===== config.mk =====
export PLATFORM = ihp-sg13g2
export DESIGN_NAME = power_iter
export DESIGN_NICKNAME = d
export VERILOG_FILES = /design/src/rtl/power_iter.sv
export SDC_FILE = /design/constraint.sdc
export NUM_CORES = 1
export LEC_CHECK = 0
export ABC_CLOCK_PERIOD_IN_PS = 3800
export BUFFER_PORTS_ARGS = -buffer_cell sg13g2_buf_2
export CAP_MARGIN = 20
export CORE_MARGIN = 22
export CORE_UTILIZATION = 35
export CTS_CLUSTER_DIAMETER = 30
export DETAILED_ROUTE_END_ITERATION = 6
export HOLD_SLACK_MARGIN = 0.1
export PLACE_DENSITY = 0.59
export SLEW_MARGIN = 10
export SYNTH_ARGS = -nofsm -noshare
export SYNTH_HDL_FRONTEND = slang
export SYNTH_SLANG_ARGS = --single-unit

===== constraint.sdc =====
create_clock -name clk -period 3.8 [get_ports clk]
set_clock_uncertainty 0.15 [all_clocks]
set_input_delay 0.19 -clock clk [delete_from_list [all_inputs] [get_ports clk]]
set_output_delay 0.19 -clock clk [all_outputs]
set_load 0.005 [all_outputs]

===== src/rtl/power_iter.sv =====
// Iterative fixed-point power unit: out = x^n in unsigned Q10.10, one multiply per clock.
// Define POWER_ITER_SAT_EN to saturate the accumulator at 20'hFFFFF once an overflow occurs.
module power_iter (
    input  logic        clk,
    input  logic        rst_n,
    input  logic        in_valid,
    input  logic [19:0] in_data_1,
    input  logic [2:0]  in_data_2,
    output logic        out_valid,
    output logic [19:0] out_data,
    output logic        out_ovf
);

    typedef enum logic [1:0] {
        IDLE,
        LOAD,
        MULT,
        DONE
    } state_t;

    state_t      r_state;
    state_t      w_next;

    logic [19:0] r_x;
    logic [2:0]  r_n;
    logic [19:0] r_acc;
    logic [2:0]  r_cnt;
    logic        r_ovf;

    logic [39:0] w_prod;
    logic [29:0] w_q;
    logic        w_stepOvf;
    logic [19:0] w_accNext;

    assign w_prod    = {20'd0, r_acc} * {20'd0, r_x};
    assign w_q       = 30'(w_prod >> 10);
    assign w_stepOvf = |w_q[29:20];

`ifdef POWER_ITER_SAT_EN
    // Once saturated, stay pinned at full scale for the rest of the operation.
    assign w_accNext = (w_stepOvf || r_ovf) ? 20'hFFFFF : w_q[19:0];
`else
    assign w_accNext = w_q[19:0];
`endif

    always_ff @(posedge clk or posedge rst_n) begin
        if (rst_n) begin
            r_state <= IDLE;
        end else begin
            r_state <= w_next;
        end
    end

    always_comb begin
        w_next = r_state;
        case (r_state)
            IDLE: if (in_valid) w_next = LOAD;
            LOAD: if (!in_valid) w_next = MULT;
            MULT: if (r_cnt == 3'd0) w_next = DONE;
            DONE: w_next = IDLE;
            default: w_next = IDLE;
        endcase
    end

    // Datapath: operand capture, iterative multiply and the registered result.
    always_ff @(posedge clk or posedge rst_n) begin
        if (rst_n) begin
            r_x       <= 20'd0;
            r_n       <= 3'd0;
            r_acc     <= 20'd0;
            r_cnt     <= 3'd0;
            r_ovf     <= 1'b0;
            out_valid <= 1'b0;
            out_data  <= 20'd0;
            out_ovf   <= 1'b0;
        end else begin
            out_valid <= 1'b0;
            case (r_state)
                IDLE: begin
                    if (in_valid) begin
                        r_x <= in_data_1;
                        r_n <= in_data_2;
                    end
                end
                LOAD: begin
                    if (in_valid) begin
                        r_x <= in_data_1;
                        r_n <= in_data_2;
                    end else begin
                        // n=0 yields 1.0; otherwise x itself is the first partial product.
                        r_acc <= (r_n == 3'd0) ? 20'h00400 : r_x;
                        r_cnt <= (r_n == 3'd0) ? 3'd0 : r_n - 3'd1;
                        r_ovf <= 1'b0;
                    end
                end
                MULT: begin
                    if (r_cnt != 3'd0) begin
                        r_acc <= w_accNext;
                        r_cnt <= r_cnt - 3'd1;
                        r_ovf <= r_ovf | w_stepOvf;
                    end else begin
                        out_data  <= r_acc;
                        out_ovf   <= r_ovf;
                        out_valid <= 1'b1;
                    end
                end
                default: ;
            endcase
        end
    end

endmodule


Yosys cells after proc, flatten, opt, wreduce, memory -nomap -nowiden

Index checks and enable logic that the tools add are counted.

Flip-flop bits (word level): 71
Latch bits: 0
Bits in writable memories: 0
ROM bits: 0
Input port bits: 26
Output and inout bits: 22
Word-level logic and storage cells: 49
Memories kept: 0

$add $sub $neg: 2
Multipliers: 1
Divide/modulo/power cells: 0
$lt $le $gt $ge: 0
Eq/ne operators: 7
Shift operators: 0
Multiplexer cells: 17
Bitwise operators: 2
Reduce and logical (&&, ||, !) cells: 11

Operators by type and width:

| cell                | number |
|---|---|
| $mux 20             | 3 |
| $mul 20x20->40      | 1 |
| $pmux 20 s2         | 1 |
| $reduce_or 10->1    | 1 |
| $mux 3              | 3 |
| $ne 2x2->1 const B  | 4 |
| $pmux 2 s4          | 1 |
| $logic_not 3->1     | 2 |
| $mux 2              | 3 |
| $pmux 3 s2          | 1 |
| $reduce_and 3->1    | 2 |
| $sub 3x1->3 const B | 2 |
| $eq 2x2->1 const B  | 2 |
| $mux 1              | 4 |
| $reduce_and 2->1    | 2 |
| $reduce_bool 3->1   | 1 |
| $eq 2x1->1 const B  | 1 |
| $logic_not 2->1     | 1 |
| $pmux 1 s2          | 1 |
| $reduce_bool 2->1   | 1 |
| $reduce_or 2->1     | 1 |
| $not 1->1           | 1 |
| $or 1x1->1          | 1 |

Depth between registers and ports, before layout

Gate-level depths: netlist (run 1).

Word-level depth: 5
Depth in mapped cells: 36
Gate-level depth less buffers: 25

Worst setup path before layout (run 1)

OpenSTA, ideal clock, no wires.

Path kind: reg2reg
Start point: reg r_acc[1]
End point: reg r_ovf
Setup time: 129 ps
Arrival time: 3717 ps
Data required time: 3521 ps
Slack: -195 ps
Stages on the path, launching flop included: 33
Path buffers: 7
Period minus slack after synthesis: 3995 ps
Cells stage by stage: dfrbpq_1 buf_4 buf_8 nand2_1 xor2_1 xnor2_1 buf_2 mux2_1 a221oi_1 buf_2 xor2_1 xnor2_1 xnor2_1 nand3_1 a221oi_1 a21o_1 o21ai_1 a221oi_1 o21ai_1 buf_1 a21o_1 a221oi_1 buf_4 o21ai_1 buf_2 a21oi_2 or3_1 nand2_1 o21ai_1 a21o_1 a221oi_1 nor4_2 a22oi_1

Cells in the longest elaborated chain, start to end: 5

RTL lines:

| element                | line | RTL |
|---|---|---|
| start, declared        | 26   | `logic [19:0] r_acc;` |
| start signal, assigned | 91   | `r_acc <= (r_n == 3'd0) ? 20'h00400 : r_x;` |
| start signal, assigned | 98   | `r_acc <= w_accNext;` |
| $mul 20x20->40         | 35   | `assign w_prod = {20'd0, r_acc} * {20'd0, r_x};` |
| $reduce_or 10->1       | 37   | `assign w_stepOvf = \|w_q[29:20];` |
| $or 1x1->1             | 100  | `r_ovf <= r_ovf \| w_stepOvf;` |
| $mux 1                 | 97   | `if (r_cnt != 3'd0) begin` |
| $pmux 1 s2             | 78   | `case (r_state)` |
| end signal, assigned   | 100  |  |
| end, declared          | 28   | `logic r_ovf;` |

Every way passes these cells. The select of a mux whose other input is x is not followed.
A chain may end at the register's enable or synchronous reset.

Worst setup path after layout (run 1)

Same ends and word-level chain as after synthesis.

==> flow_summary.json, run 1 <==
{
  "inserted_diodes": 0,
  "initialDrtViolationCount": 1353,
  "gpl.final_weighted_congestion": 0.5099,
  "cts_buffer_depth": 2,
  "finalSetupViolCount": 13,
  "run_status": "finished, violations left",
  "via_count_of_the_first_global_routing_pass": 26480,
  "htree_num_levels": 4,
  "postSynthRegisterBits": 71,
  "die_x_um": 385.8,
  "hold_depth": 2,
  "cts_sinks": 71,
  "critPathBufInv": 13,
  "min_path_type": "flop to flop",
  "final_layout_size_suffix_gt1_share_pct": 9.388,
  "final_common_cell": "buf_1",
  "r2r-end": "r_ovf",
  "num-nets-final": 5068,
  "netlist_instances": 3672,
  "slew-limit-headroom_pct": 82.78,
  "grt_pass1_wl_um": 158000,
  "floorplan.core_area_um2": 116100,
  "dr.pass1.iters": 5,
  "rsz_0062_raised_after_global_routing": "yes",
  "timing.fmax_ghz": 0.2238,
  "min_period_over_period_pct": 117.6,
  "clk_pin_slew_ns": 0.03,
  "die_footprint_um2": 148800,
  "slew_at_the_pin_closest_to_its_max_slew_limit_ns": 0.4319,
  "drcViolationCount": 0,
  "antenna_found_initial": 0,
  "cp_max_fo": 7,
  "rows": 90,
  "holdPathEnd": "r_cnt[2]",
  "dpl_cell_area_um2": 48940,
  "grt_remaining_overflow": 0,
  "timing.critical_path.mode_cell": "buf_2",
  "final.min_clock_period_ns": 4.468,
  "routed-via-count": 27720,
  "hold_path.startpoint": "r_cnt[2]",
  "ys_seq_area_share_pct": 8.507,
  "area_added_between_synthesis_and_finish_pct": 27.88,
  "timing.reg2reg.worst_path_depth": 37,
  "die_height_um": 385.8,
  "required_ns": 3.73,
  "cts_buffers": 17,
  "critPathTopFamily": "compound AO/OA/AOI/OAI gates",
  "io_buffers": 47,
  "fanout_violations": 1,
  "synthesis.area_um2": 40890,
  "cts_tree": "built",
  "final_cell_mix": "1378 x buf_1, 620 x nand2_1, 540 x xnor2_1",
  "drt-total-wl_um": 100000,
  "failed_checks": "max-fanout violations, negative setup slack",
  "antenna_violating_nets_post_route": 0,
  "timing.critical_path.arrival_ns": 4.40,
  "well_tap_count": 0,
  "timing.setup.critical_path_class": "flop to flop",
  "fillCellCount": 7493,
  "timing.critical_path.slowest_cell_delay_ns": 0.23,
  "syn-mean-instance-area_um2": 11.14,
  "grt_use_total_pct": 8.493,
  "dr_wl_cell_um": 19.81,
  "num_io_pins": 48,
  "fin_setup_tns_ns": -5.236,
  "start_util_pct": 35.22,
  "finalHoldViolations": 0,
  "syn_nets": 3698,
  "place.detailed.hpwl_um": 84090,
  "cts-root-buf": "buf_16",
  "grt_max_degree": 17,
  "final_max_slew_viol_count": 0,
  "clk_latency_ns": 0.22,
  "cp-start-kind": "flop",
  "fin_worst_hold_slack_ns": 0.1544,
  "final_critical_path_setup_slack_ns": -0.6683,
  "timing.reg2reg.setup_slack_ns": -0.67,
  "finalCoreUtilization_pct": 45.04,
  "r2r_start": "r_acc[1]",
  "timing.critical_path.slowest_stage_cell": "dfrbpq_2",
  "setup.worst_path.end_class": "flop",
  "viasPerCell": 5.490,
  "yosysWarnings": 1,
  "cell_area_after_layout_um2": 52290,
  "number_of_distinct_library_cell_variants_in_the_gate_level_netlist_after_synthesis": 36,
  "drv.max_cap_violation_count": 0
}
==> metrics by stage <==
stage / std cells / setup WS, ns
floorplan: 3672 / -0.1461
global placement: 4839 / -0.8320
detailed placement: 4839 / -0.8268
CTS: 4990 / -0.6482
global route: 5049 / -1.030
finish: 5049 / -0.6683
==> cells in the mapped netlist (all sizes together) <==
master	number	area (um^2)
a21o	77	978.0
a21oi	218	2021
a221oi	52	754.8
a22oi	128	1389
and2	84	762.0
and3	21	266.7
and4	8	116.1
buf	409	4650
dfrbpq	71	3478
inv	94	511.7
mux2	62	1125
nand2	634	4623
nand2b	64	586.1
nand3	89	807.4
nand3b	21	266.7
nand4	99	1078
nor2	250	1822
nor2b	49	444.5
nor3	59	557.0
nor4	19	217.7
o21ai	371	3366
or2	71	644.1
or3	33	419.1
or4	6	87.09
xnor2	540	7838
xor2	143	2076
==> how the worst max path moves through the flow <==
| stage | from | endpoint | slack [ns] | depth (start not counted) |
|---|---|---|---|---|
| after floorplan | r_acc[0] | r_ovf | -0.15 | 32 |
| after global placement | r_x[11] | r_ovf | -0.83 | 31 |
| after detailed placement | r_x[11] | r_ovf | -0.83 | 31 |
| after CTS | r_acc[1] | r_ovf | -0.65 | 30 |
| after global routing | r_acc[2] | r_ovf | -1.03 | 37 |
| final | r_acc[1] | r_ovf | -0.67 | 37 |
==> final cells by class <==
type	instances	area (um^2)	area share, %
sequential	71	3504	6.701
clock inverter	9	48.99	0.09369
inverter	94	513.5	0.9820
timing repair buffer	1760	14860	28.43
multi-input combinational	3098	32590	62.32
clock buffer	17	771.1	1.475
==> timing repair <==
| action | in CTS | in global routing |
|---|---|---|
| resized for setup | 136 | 71 |
| endpoints found under the setup margin | 17 | 17 |
| endpoints found under the hold margin | 24 | 0 |
| pin swaps | 149 | 144 |
| hold buffers | 24 | 0 |
| setup buffers | 104 | 81 |
==> tightest hold or removal path, stage by stage, from the launching register on <==
cell      delay (ns)
dfrbpq_1        0.18
nand3b_1        0.05
o21ai_1         0.04
==> metal layers <==
layer / global-route usage [%] / vias up / routed length, um
Metal1: - / 15040 / -
Metal2: 20.09 / 12010 / 51160
Metal3: 14.37 / 659 / 45360
Metal4: 0.05099 / 10 / 3415
Metal5: 0 / - / 94
==> registers in the layout (all words and copies together), names as in the netlist <==
register and flops:
r_cnt 3, out_data 20, r_n 3, out_ovf 1, r_acc 20, r_x 20, out_valid 1, r_state 2
r_ovf 1
==> cells by family (layout without fill, tap and decap cells) <==
logic type      Yosys count  count (layout)  share of synthesized area [%]
simple gates           1507            1507                          31.06
mux                      62              62                          2.751
flops                    71              71                          8.507
xor+xnor                683             683                          24.25
buf+inv                 503            1880                          12.63
compound gates          846             846                          20.81
Power of run 1 is left out: the tool's default activity adds up to more than one toggle a clock period on the data nets, which glitch-free logic cannot reach.
==> run 2: changes to the inputs <==
CORE_UTILIZATION = 42   (was 35)
PLACE_DENSITY = 0.67   (was 0.59)
==> flow_summary.json, run 2 (synthesis results as in run 1) <==
{
  "initialDrtViolationCount": 1560,
  "critPathBufInv": 9,
  "grt_remaining_overflow": 0,
  "via_count_of_the_first_global_routing_pass": 26640,
  "clk_pin_slew_ns": 0.03,
  "area_added_between_synthesis_and_finish_pct": 28.23,
  "place_worst_setup_slack_ns": -0.9003,
  "start_util_pct": 42.35,
  "run_status": "finished, violations left",
  "antenna_found_initial": 0,
  "place.detailed.hpwl_um": 82360,
  "cts_sinks": 71,
  "cts_tree": "built",
  "final_cell_mix": "1388 x buf_1, 622 x nand2_1, 540 x xnor2_1",
  "fillCellCount": 5819,
  "fanout_violations": 1,
  "die_x_um": 356.0,
  "viasPerCell": 5.593,
  "timing.fmax_ghz": 0.2206,
  "drt-total-wl_um": 100300,
  "grt_pass1_wl_um": 158800,
  "timing.reg2reg.worst_path_depth": 33,
  "failed_checks": "max-fanout violations, negative setup slack",
  "cp_max_fo": 8,
  "io_buffers": 47,
  "required_ns": 3.74,
  "final_common_cell": "buf_1",
  "slew_at_the_pin_closest_to_its_max_slew_limit_ns": 0.3379,
  "grt_max_degree": 17,
  "final_critical_path_setup_slack_ns": -0.7325,
  "finalCoreUtilization_pct": 54.30,
  "startpoint": "r_acc[3]",
  "num-nets-final": 5085,
  "routed-via-count": 28340,
  "drv.max_cap_violation_count": 0,
  "setup.worst_path.end_class": "flop",
  "cp-start-kind": "flop",
  "min_period_over_period_pct": 119.3,
  "dr.pass1.iters": 5,
  "r2r-end": "r_ovf",
  "cts-root-buf": "buf_16",
  "worst-path-stages": 33,
  "timing.critical_path.arrival_ns": 4.48,
  "final_layout_size_suffix_gt1_share_pct": 9.850,
  "rows": 82,
  "finalSetupViolCount": 13,
  "timing.setup.critical_path_class": "flop to flop",
  "final_max_slew_viol_count": 0,
  "timing.reg2reg.setup_slack_ns": -0.73,
  "htree_num_levels": 4,
  "layout_top_registers": "out_data: 20 flops, r_acc: 20 flops, r_x: 20 flops",
  "worstSetupEndpoint": "r_ovf",
  "timing.critical_path.slowest_stage_cell": "dfrbpq_2",
  "rsz_0062_raised_after_global_routing": "yes",
  "die_height_um": 356.0,
  "drcViolationCount": 0,
  "min_path_type": "flop to flop",
  "grt_use_total_pct": 9.981,
  "timing.critical_path.slowest_cell_delay_ns": 0.21,
  "cts_buffer_depth": 2,
  "clk_latency_ns": 0.22,
  "final.min_clock_period_ns": 4.532,
  "die_footprint_um2": 126800,
  "inserted_diodes": 0,
  "r2r_start": "r_acc[3]",
  "critPathTopFamily": "compound AO/OA/AOI/OAI gates",
  "dr_wl_cell_um": 19.79,
  "cts_buffers": 17,
  "well_tap_count": 0,
  "gpl.final_weighted_congestion": 0.5127,
  "antenna_violating_nets_post_route": 0,
  "floorplan.core_area_um2": 96560,
  "slew-limit-headroom_pct": 86.52,
  "finalHoldViolations": 0,
  "num_io_pins": 48
}
-- run 2: cell count changes in the layout (fill, tap and decap cells not counted), moves of 3 or more --
cell / before / now
a21oi_1: 186 / 173
a21oi_2: 32 / 45
buf_1: 1378 / 1388
buf_2: 253 / 263
buf_4: 38 / 41
buf_8: 65 / 59
dfrbpq_1: 57 / 54
dfrbpq_2: 14 / 17
-- run 2: routing by layer --
metal	part of all wire (%)	global-route usage, %	vias up	wire, um
Metal1	-	-	15080	-
Metal2	51	24.28	12360	51330
Metal3	44	16.26	888	43890
Metal4	4.9	0.1635	8	4953
Metal5	0.10	0	-	101
-- run 2: worst min path at each step --
stage	start	endpoint	slack, ns	cells past startpoint
after global placement	r_cnt[2]	r_cnt[2]	0.15	2
after global routing	out_data[10]	out_data[10]	0.18	1
after CTS	r_cnt[2]	r_cnt[2]	0.17	2
after detailed placement	r_cnt[2]	r_cnt[2]	0.15	2
final	out_data[9]	out_data[9]	0.17	1
after floorplan	r_cnt[2]	r_cnt[2]	0.13	2
-- run 2: area by class of cell --
cell class / count / area [um^2] / share of cell area, %
clock buffers: 17 / 771.1 / 1.471
clock inverters: 9 / 48.99 / 0.09343
flip-flops and latches: 71 / 3509 / 6.693
repair buffers: 1777 / 14930 / 28.47
multi-input cells: 3098 / 32660 / 62.29
inverters: 94 / 513.5 / 0.9793
-- run 2: worst register-to-register path: cells and delay by family (launching register included) --
family          cells  stage delay, ns
simple gates        7            0.86
mux                 1            0.19
xor+xnor            6            0.95
compound gates     10            1.10
buf+inv             9            0.93
flops               1            0.21
-- run 2: through the flow --
| step | hold slack [ns] | cells | setup TNS, ns | instance area, um^2 |
|---|---|---|---|---|
| floorplan | 0.1306 | 3672 | -0.1969 | 40950 |
| global placement | 0.1476 | 4838 | -5.927 | 48780 |
| detailed placement | 0.1510 | 4838 | -6.619 | 48780 |
| CTS | 0.1663 | 5012 | -3.237 | 51810 |
| global route | 0.1775 | 5066 | -10.45 | 52430 |
| finish | 0.1697 | 5066 | -5.402 | 52430 |
-- run 2: repair_timing --
action / 4_1_cts / 5_1_grt
gates resized for setup: 195 / 44
pin swaps: 215 / 135
setup buffers: 127 / 56
setup endpoints to repair: 16 / 17
hold endpoints to repair: 26 / 0
hold buffers: 24 / 0
Power of run 2 is left out for the same reason.
==> run 3: changes to the inputs <==
BUFFER_PORTS_ARGS = -buffer_cell sg13g2_buf_1   (was -buffer_cell sg13g2_buf_2)
==> flow_summary.json, run 3 (synthesis results as in run 1) <==
{
  "slew_at_the_pin_closest_to_its_max_slew_limit_ns": 0.4788,
  "antenna_found_initial": 0,
  "well_tap_count": 0,
  "setup.worst_path.end_class": "flop",
  "cp_max_fo": 7,
  "final_critical_path_setup_slack_ns": -0.6449,
  "hold_path.startpoint": "in_valid",
  "min_path_type": "primary input to flop",
  "finalHoldViolations": 0,
  "initialDrtViolationCount": 1672,
  "metal2_wire_length_um": 52100,
  "via_count_of_the_first_global_routing_pass": 26850,
  "timing.fmax_ghz": 0.2250,
  "r2r_start": "r_x[2]",
  "cts_tree": "built",
  "grt_remaining_overflow": 0,
  "gpl.final_weighted_congestion": 0.5194,
  "cts-root-buf": "buf_16",
  "num-nets-final": 5118,
  "min_period_over_period_pct": 117.0,
  "timing.setup.critical_path_class": "flop to flop",
  "dr.pass1.iters": 5,
  "slew-limit-headroom_pct": 80.90,
  "final_common_cell": "buf_1",
  "io_buffers": 47,
  "place.detailed.hpwl_um": 83300,
  "timing.critical_path.arrival_ns": 4.39,
  "clk_pin_slew_ns": 0.03,
  "floorplan.core_area_um2": 96560,
  "startpoint": "r_x[2]",
  "htree_num_levels": 4,
  "final.min_clock_period_ns": 4.445,
  "drv.max_cap_violation_count": 0,
  "run_status": "finished, violations left",
  "grt_pass1_wl_um": 160500,
  "dr_wl_cell_um": 20.14,
  "failed_checks": "max-fanout violations, negative setup slack",
  "timing.critical_path.slowest_stage_cell": "dfrbpq_2",
  "cts_buffers": 17,
  "dr.max_layer_used": "Metal5",
  "final_layout_size_suffix_gt1_share_pct": 10.26,
  "cts_buffer_depth": 2,
  "layout_top_registers": "out_data: 20 flops, r_acc: 20 flops, r_x: 20 flops",
  "dpl_cell_area_um2": 48940,
  "timing.reg2reg.setup_slack_ns": -0.64,
  "die_height_um": 356.0,
  "num_io_pins": 48,
  "rows": 82,
  "drt-total-wl_um": 102700,
  "fanout_violations": 1,
  "fillCellCount": 5744,
  "antenna_violating_nets_post_route": 0,
  "grt_use_total_pct": 10.11,
  "timing.critical_path.slowest_cell_delay_ns": 0.23,
  "grt_max_degree": 17,
  "final_cell_mix": "1429 x buf_1, 611 x nand2_1, 540 x xnor2_1",
  "cell_area_after_layout_um2": 53120,
  "viasPerCell": 5.678,
  "area_added_between_synthesis_and_finish_pct": 29.92,
  "die_x_um": 356.0,
  "rsz_0062_raised_after_global_routing": "yes",
  "required_ns": 3.75,
  "wl_metal3_um": 44830,
  "r2r-end": "r_ovf",
  "metal4RoutedLength_um": 5607,
  "die_footprint_um2": 126800,
  "timing.reg2reg.worst_path_depth": 34,
  "routed-via-count": 28950,
  "start_util_pct": 42.35,
  "timing.critical_path.mode_cell": "xnor2_1",
  "cts_sinks": 71,
  "clk_latency_ns": 0.22,
  "drcViolationCount": 0,
  "hold_depth": 3,
  "inserted_diodes": 0,
  "final_max_slew_viol_count": 0,
  "holdPathEnd": "r_cnt[2]",
  "finalSetupViolCount": 13,
  "cp-start-kind": "flop"
}
## run 3: cell count changes in the layout (fill, tap and decap cells not counted), sizes merged
| cell | delta |
|---|---|
| buf | +33 |
## run 3: how the worst max path moves through the flow
stage	end	slack, ns	cells past startpoint
after floorplan	r_ovf	-0.15	32
after global placement	r_ovf	-0.73	29
after detailed placement	r_ovf	-0.86	28
after CTS	r_ovf	-0.53	34
after global routing	r_ovf	-0.98	33
final	r_ovf	-0.64	34
## run 3: stage by stage
stage	setup TNS, ns	instances	util [%]	worst slack, ns	hold slack, ns
floorplan	-0.1969	3672	-	-0.1461	0.1306
global placement	-5.538	4844	50.68	-0.7295	0.1507
detailed placement	-6.734	4845	50.68	-0.8618	0.1540
CTS	-3.716	5010	53.51	-0.5252	0.1301
global route	-9.323	5099	55.02	-0.9774	0.1313
finish	-4.906	5099	55.02	-0.6449	0.1578
## run 3: timing repair
item / CTS / global route
hold endpoints to repair: 25 / 0
setup buffers: 115 / 96
pin swaps: 183 / 247
hold buffers: 24 / 0
resized for setup: 161 / 146
setup endpoints to repair: 15 / 18
## run 3: layout make-up
cell class                      count  area, um^2  area share [%]
Clock buffer                       17       771.1           1.452
Sequential cell                    71        3520           6.626
Timing Repair Buffer             1810       15500           29.18
Multi-Input combinational cell   3098       32770           61.68
Clock inverter                      9       48.99         0.09222
Inverter                           94       513.5          0.9666
## run 3: metal layers
metal | vias to the layer above | track usage, %
Metal5 | - | 0.05107
Metal4 | 13 | 0.3270
Metal3 | 1008 | 16.37
Metal2 | 12770 | 24.47
Metal1 | 15160 | -
## run 3: critical path: cells and delay by family, from the launching register on
| family | cells | cell delay (ns) |
|---|---|---|
| xor gates and xnor gates | 8 | 1.22 |
| DFF | 1 | 0.23 |
| AOI/OAI and AO/OA | 11 | 1.19 |
| buffers and inverters | 9 | 0.82 |
| and+or+nand+nor | 6 | 0.70 |
Power of run 3 is left out for the same reason.
